--- config.mk ---
export PLATFORM = ihp-sg13g2
export DESIGN_NAME = ir_encoder
export DESIGN_NICKNAME = d
export VERILOG_FILES = /design/src/rtl/ir_encoder.sv
export SDC_FILE = /design/constraint.sdc
export NUM_CORES = 1
export LEC_CHECK = 0
export CORE_ASPECT_RATIO = 0.8
export CORE_MARGIN = 35
export CORE_UTILIZATION = 45
export CTS_CLUSTER_DIAMETER = 120
export DETAILED_ROUTE_END_ITERATION = 10
export DONT_BUFFER_PORTS = 1
export PLACE_DENSITY_LB_ADDON = 0.15
export SYNTH_ARGS = -nofsm -noshare
export SYNTH_HDL_FRONTEND = slang
export SYNTH_SLANG_ARGS = --single-unit
--- constraint.sdc ---
create_clock -name clk_in -period 3.2 [get_ports clk_in]
set_input_delay 0.32 -clock clk_in [delete_from_list [all_inputs] [get_ports clk_in]]
set_output_delay 0.32 -clock clk_in [all_outputs]
set_load 0.03 [all_outputs]
--- src/rtl/ir_encoder.sv ---
// IR pulse-distance transmitter: sync burst/silence, 32 MSB-first data bits
// (burst + length-coded silence), stop burst, then an idle gap.
// signal_out is the active-low envelope; ir_out is the carrier-gated LED drive.
module ir_encoder #(
    parameter int unsigned SBD            = 900_000,
    parameter int unsigned SSD            = 450_000,
    parameter int unsigned BBD            = 60_000,
    parameter int unsigned BSD0           = 60_000,
    parameter int unsigned BSD1           = 160_000,
    parameter int unsigned GAP            = 200_000,
    parameter int unsigned CARRIER_PERIOD = 2632
) (
    input  logic        clk_in,
    input  logic        rst_in,
    input  logic [31:0] code_in,
    input  logic        send_in,
    output logic        busy_out,
    output logic        done_out,
    output logic        signal_out,
    output logic        ir_out,
    output logic [3:0]  state_out
);

    typedef enum logic [3:0] {
        IDLE   = 4'd0,
        SYNC_B = 4'd1,
        SYNC_S = 4'd2,
        BIT_B  = 4'd3,
        BIT_S  = 4'd4,
        STOP_B = 4'd5,
        GAP_W  = 4'd6
    } state_t;

    state_t      state_q, state_d;
    logic [31:0] sh_q, sh_d;
    logic [31:0] cnt_q, cnt_d;
    logic [31:0] car_q, car_d;
    logic [5:0]  bit_q, bit_d;
    logic        busy_q, busy_d;
    logic        done_q, done_d;
    logic        sig_q, sig_d;
    logic        ir_q, ir_d;
    logic [31:0] dur;
    logic        last;

    // Length of the segment currently being emitted
    always_comb begin
        dur = 32'd1;
        case (state_q)
            SYNC_B:        dur = 32'(SBD);
            SYNC_S:        dur = 32'(SSD);
            BIT_B, STOP_B: dur = 32'(BBD);
            BIT_S:         dur = sh_q[31] ? 32'(BSD1) : 32'(BSD0);
            GAP_W:         dur = 32'(GAP);
            default:       dur = 32'd1;
        endcase
        last = (cnt_q == dur - 32'd1);
    end

    // Next-state, envelope and carrier computation; every output is the
    // registered copy of its _d, so nothing combinational reaches a port
    always_comb begin
        state_d = state_q;
        sh_d    = sh_q;
        bit_d   = bit_q;
        busy_d  = busy_q;
        done_d  = 1'b0;
        sig_d   = sig_q;
        cnt_d   = cnt_q + 32'd1;
        case (state_q)
            IDLE: begin
                cnt_d = 32'd0;
                if (send_in) begin
                    state_d = SYNC_B;
                    sh_d    = code_in;
                    bit_d   = 6'd0;
                    busy_d  = 1'b1;
                    sig_d   = 1'b0;
                end
            end
            SYNC_B: if (last) begin
                state_d = SYNC_S; cnt_d = 32'd0; sig_d = 1'b1;
            end
            SYNC_S: if (last) begin
                state_d = BIT_B; cnt_d = 32'd0; sig_d = 1'b0;
            end
            BIT_B: if (last) begin
                state_d = BIT_S; cnt_d = 32'd0; sig_d = 1'b1;
            end
            BIT_S: if (last) begin
                sh_d    = {sh_q[30:0], 1'b0};
                bit_d   = bit_q + 6'd1;
                state_d = (bit_q == 6'd31) ? STOP_B : BIT_B;
                cnt_d   = 32'd0;
                sig_d   = 1'b0;
            end
            STOP_B: if (last) begin
                state_d = GAP_W; cnt_d = 32'd0; sig_d = 1'b1; done_d = 1'b1;
            end
            GAP_W: if (last) begin
                state_d = IDLE; cnt_d = 32'd0; busy_d = 1'b0;
            end
            default: begin
                state_d = IDLE; cnt_d = 32'd0; busy_d = 1'b0; sig_d = 1'b1;
            end
        endcase

        // Carrier phase restarts at every silence->burst edge so each burst
        // begins with a full high half-period
        if (sig_d)
            car_d = 32'd0;
        else if (sig_q)
            car_d = 32'd0;
        else if (car_q == 32'(CARRIER_PERIOD - 1))
            car_d = 32'd0;
        else
            car_d = car_q + 32'd1;
        ir_d = !sig_d && (car_d < 32'(CARRIER_PERIOD / 2));
    end

    // State and output registers, asynchronously cleared
    always_ff @(posedge clk_in or negedge rst_in) begin
        if (!rst_in) begin
            state_q <= IDLE;
            sh_q    <= '0;
            cnt_q   <= '0;
            car_q   <= '0;
            bit_q   <= '0;
            busy_q  <= 1'b0;
            done_q  <= 1'b0;
            sig_q   <= 1'b1;
            ir_q    <= 1'b0;
        end else begin
            state_q <= state_d;
            sh_q    <= sh_d;
            cnt_q   <= cnt_d;
            car_q   <= car_d;
            bit_q   <= bit_d;
            busy_q  <= busy_d;
            done_q  <= done_d;
            sig_q   <= sig_d;
            ir_q    <= ir_d;
        end
    end

    assign busy_out   = busy_q;
    assign done_out   = done_q;
    assign signal_out = sig_q;
    assign ir_out     = ir_q;
    assign state_out  = state_q;

endmodule

==> flow_metrics.env <==
export IMPL_io_pins=43
export IMPL_final_area_sq_um=11900
export IMPL_ys_seq_area_share_pct=46.2
export IMPL_placedInstanceArea_sq_um=11100
export IMPL_wl_metal4_um=352
export IMPL_drv_fanout=1
export IMPL_synth_area_leader_cell="dfrbpq_1"
export IMPL_holdBufCountCts=0
export IMPL_p_leak_nw=886
export IMPL_dp_hpwl_um=14100
export IMPL_track_usage_pct=4.84
export IMPL_synth_area_leaders="dfrbpq_1 46%, mux2_1 10%, nor2_1 4.8%"
export IMPL_synth_top_area_share_pct=46.2
export IMPL_run_status="finished, violations left"
export IMPL_die_y_um=213
export IMPL_post_route_drc_count=0
export IMPL_wl_metal3_um=9480
export IMPL_wirelength_um=19100
export IMPL_syn_nets=694
export IMPL_crit_path_top_delay_cell="dfrbpq_1"
export IMPL_cts_reportedPaths_clkPinSlew_ns=0.03
export IMPL_synth_area_per_cell_sq_um=17.5
export IMPL_power_mw=3.00
export IMPL_setup_viol=0
export IMPL_cap_violations=0
export IMPL_cts_resized=0
export IMPL_grt_max_degree=110
export IMPL_finalCritPeriodShare_pct=76.6
export IMPL_final_nets=699
export IMPL_drive_gt1_share_pct=6.02
export IMPL_clock_sinks=109
export IMPL_syn_to_final_growth_pct=2.76
export IMPL_hold_viol=0
export IMPL_hp_class="in -> async"
export IMPL_wl_per_cell_um=28.7
export IMPL_rsz0062_at_grt="false"
export IMPL_syn_cell_area_sq_um=11600
export IMPL_cts_tree="done"
export IMPL_yosysUniqueCellTypes=39
export IMPL_max_freq_ghz=0.408
export IMPL_synth_cells=659
export IMPL_seqCellArea_sq_um=5340
export IMPL_fin_hold_ws_ns=0.138
export IMPL_slew_limit_headroom_pct=83.1
export IMPL_synth_seq_cells=109
export IMPL_drv_slew=0
export IMPL_p_per_area_nw_per_um2=252
export IMPL_wl_metal2_um=9260
export IMPL_max_stage_delay_ns=0.36
export IMPL_cts_setup_buffers=0
export IMPL_required_ns=3.37
export IMPL_n_fill_cell=1447
export IMPL_multi_input_area_sq_um=5370
export IMPL_rr_startpoint="state_out[0]"
export IMPL_cp_arrival_ns=2.62
export IMPL_port_buffers=0
export IMPL_synth_commonest_cells="109 x dfrbpq_1, 76 x nor2_1, 65 x mux2_1"
export IMPL_worst_setup_path_type="reg -> reg"
export IMPL_num_vias=4509
export IMPL_crit_path_frequent_cell="buf_1"
export IMPL_n_antenna_cell=0
export IMPL_clock_path_buffers=2
export IMPL_critical_path_max_fanout=8
export IMPL_overflow=0
export IMPL_worst_ir_drop_vdd_mv=10.1
export IMPL_synth_warnings=1
export IMPL_nWellTaps=0
export IMPL_grt_pass1_wl_um=30700
export IMPL_synth_most_common_cell="dfrbpq_1"
export IMPL_first_global_vias=4861
export IMPL_clockRootBuffer="buf_8"
export IMPL_cts_made_buffers=17
export IMPL_die_area_sq_um=53200
export IMPL_ant_nets=0
export IMPL_row_count=37
export IMPL_via_per_inst=6.78
export IMPL_start_util_pct=46.2
export IMPL_drt_iter0_drc=258
export IMPL_setup_tns_ns=0
export IMPL_antenna_found_initial=0
export IMPL_htreeDepth=4
export IMPL_period_needed_ns=2.45
export IMPL_crit_path_cell_trace="buf_1 > nand3_1 > o21ai_1 > a22oi_1 > and4_1 > and4_1 > buf_1 > o21ai_1 > nand2_1 > buf_1 > buf_1 > nor2_1"
export IMPL_utilization_pct=47.5
export IMPL_gp_congestion=0.511
export IMPL_synth_ff_type="dfrbpq_1"
export IMPL_clock_skew_ns=0.0116
export IMPL_die_w_um=249
export IMPL_cp_startpoint="state_out[0]"
export IMPL_crit_path_end_kind="flip-flop"
export IMPL_design_core_area_sq_um=25000
export IMPL_violations="fanout limit"
export IMPL_clkLatencyLatePin_ns=0.30
export IMPL_first_pass_iters=4
export IMPL_tightest_slew_ns=0.423
export IMPL_cp_start_kind="flip-flop"
## placed cells by master (no fill, tap or decap), types with 7 or more instances in the layout
master and count:
mux2_1 65, xor2_1 27, inv_1 24, nand4_1 21
buf_1 36, nand3_1 27, o21ai_1 28, nor2_2 13
nor2b_1 13, and2_1 15, a21oi_1 16, nor4_1 9
buf_16 16, xnor2_1 35, and4_1 11, and3_1 7
nor2_1 76, a22oi_1 9, nand2_1 38, nand2b_1 8
nor3_1 18, dfrbpq_1 109, a221oi_1 10
## worst paths after layout
| kind | to | slack [ns] | cells after the start |
|---|---|---|---|
| worst max-delay path | car_q[7] | 0.75 | 12 |
| worst min-delay path | car_q[8] | 0.14 | 0 |
| max in group asynchronous | cnt_q[12] | 2.97 | 0 |
| worst max register to register | car_q[7] | 0.75 | 12 |
| min in group clk_in | busy_out | 0.18 | 2 |
| worst min register to register | sh_q[0] | 0.30 | 2 |
## per-layer routing
layer,track usage [%],vias to the layer above,share of wire (%)
Metal1,-,2357,-
Metal2,10.9,2084,49
Metal5,0,-,0
Metal4,0,0,1.8
Metal3,8.67,68,50
## power breakdown
group,internal [mW],switching (mW)
Clock,0.751,0.386
Combinational,0.0183,0.00801
Sequential,1.83,0.00633
Total,2.60,0.400
## layout make-up
class | count | share of cell area [%]
multi-input combinational | 475 | 45.2
sequential | 109 | 44.9
clock buffer | 17 | 6.31
timing repair buffer | 36 | 2.20
inverter | 24 | 1.15
clock inverter | 3 | 0.137
tie | 1 | 0.0611
## registers in the layout, indices dropped and copies added, names as in the netlist
signal,flops
sh_q,32
bit_q,6
busy_out,1
car_q,32
signal_out,1
state_out,3
ir_out,1
cnt_q,32
done_out,1
## cell families (layout without fill, tap and decap cells)
group | Yosys count | in the layout | synth area share (%)
and+or+nand+nor | 278 | 278 | 22.1
DFF | 109 | 109 | 46.2
buffers and inverters | 74 | 80 | 7.30
AOI/OAI and AO/OA | 70 | 70 | 6.34
muxes | 65 | 65 | 10.2
xor gates and xnor gates | 62 | 62 | 7.78
other | 1 | 1 | 0.0628
## metrics by stage
| step | std cells | setup slack, ns |
|---|---|---|
| finish | 665 | 0.749 |
| global route | 665 | 0.411 |
| CTS | 665 | 0.709 |
| detailed placement | 645 | 0.738 |
| global placement | 645 | 0.818 |
| floorplan | 659 | 1.42 |
## critical path, delay by kind of cell, from the launching register on
family,cells,cell delay [ns]
AND/OR/NAND/NOR,5,0.76
buffers and inverters,4,0.65
AO/OA/AOI/OAI,3,0.55
flip-flops,1,0.36
Power figures use the tool's default switching activity.
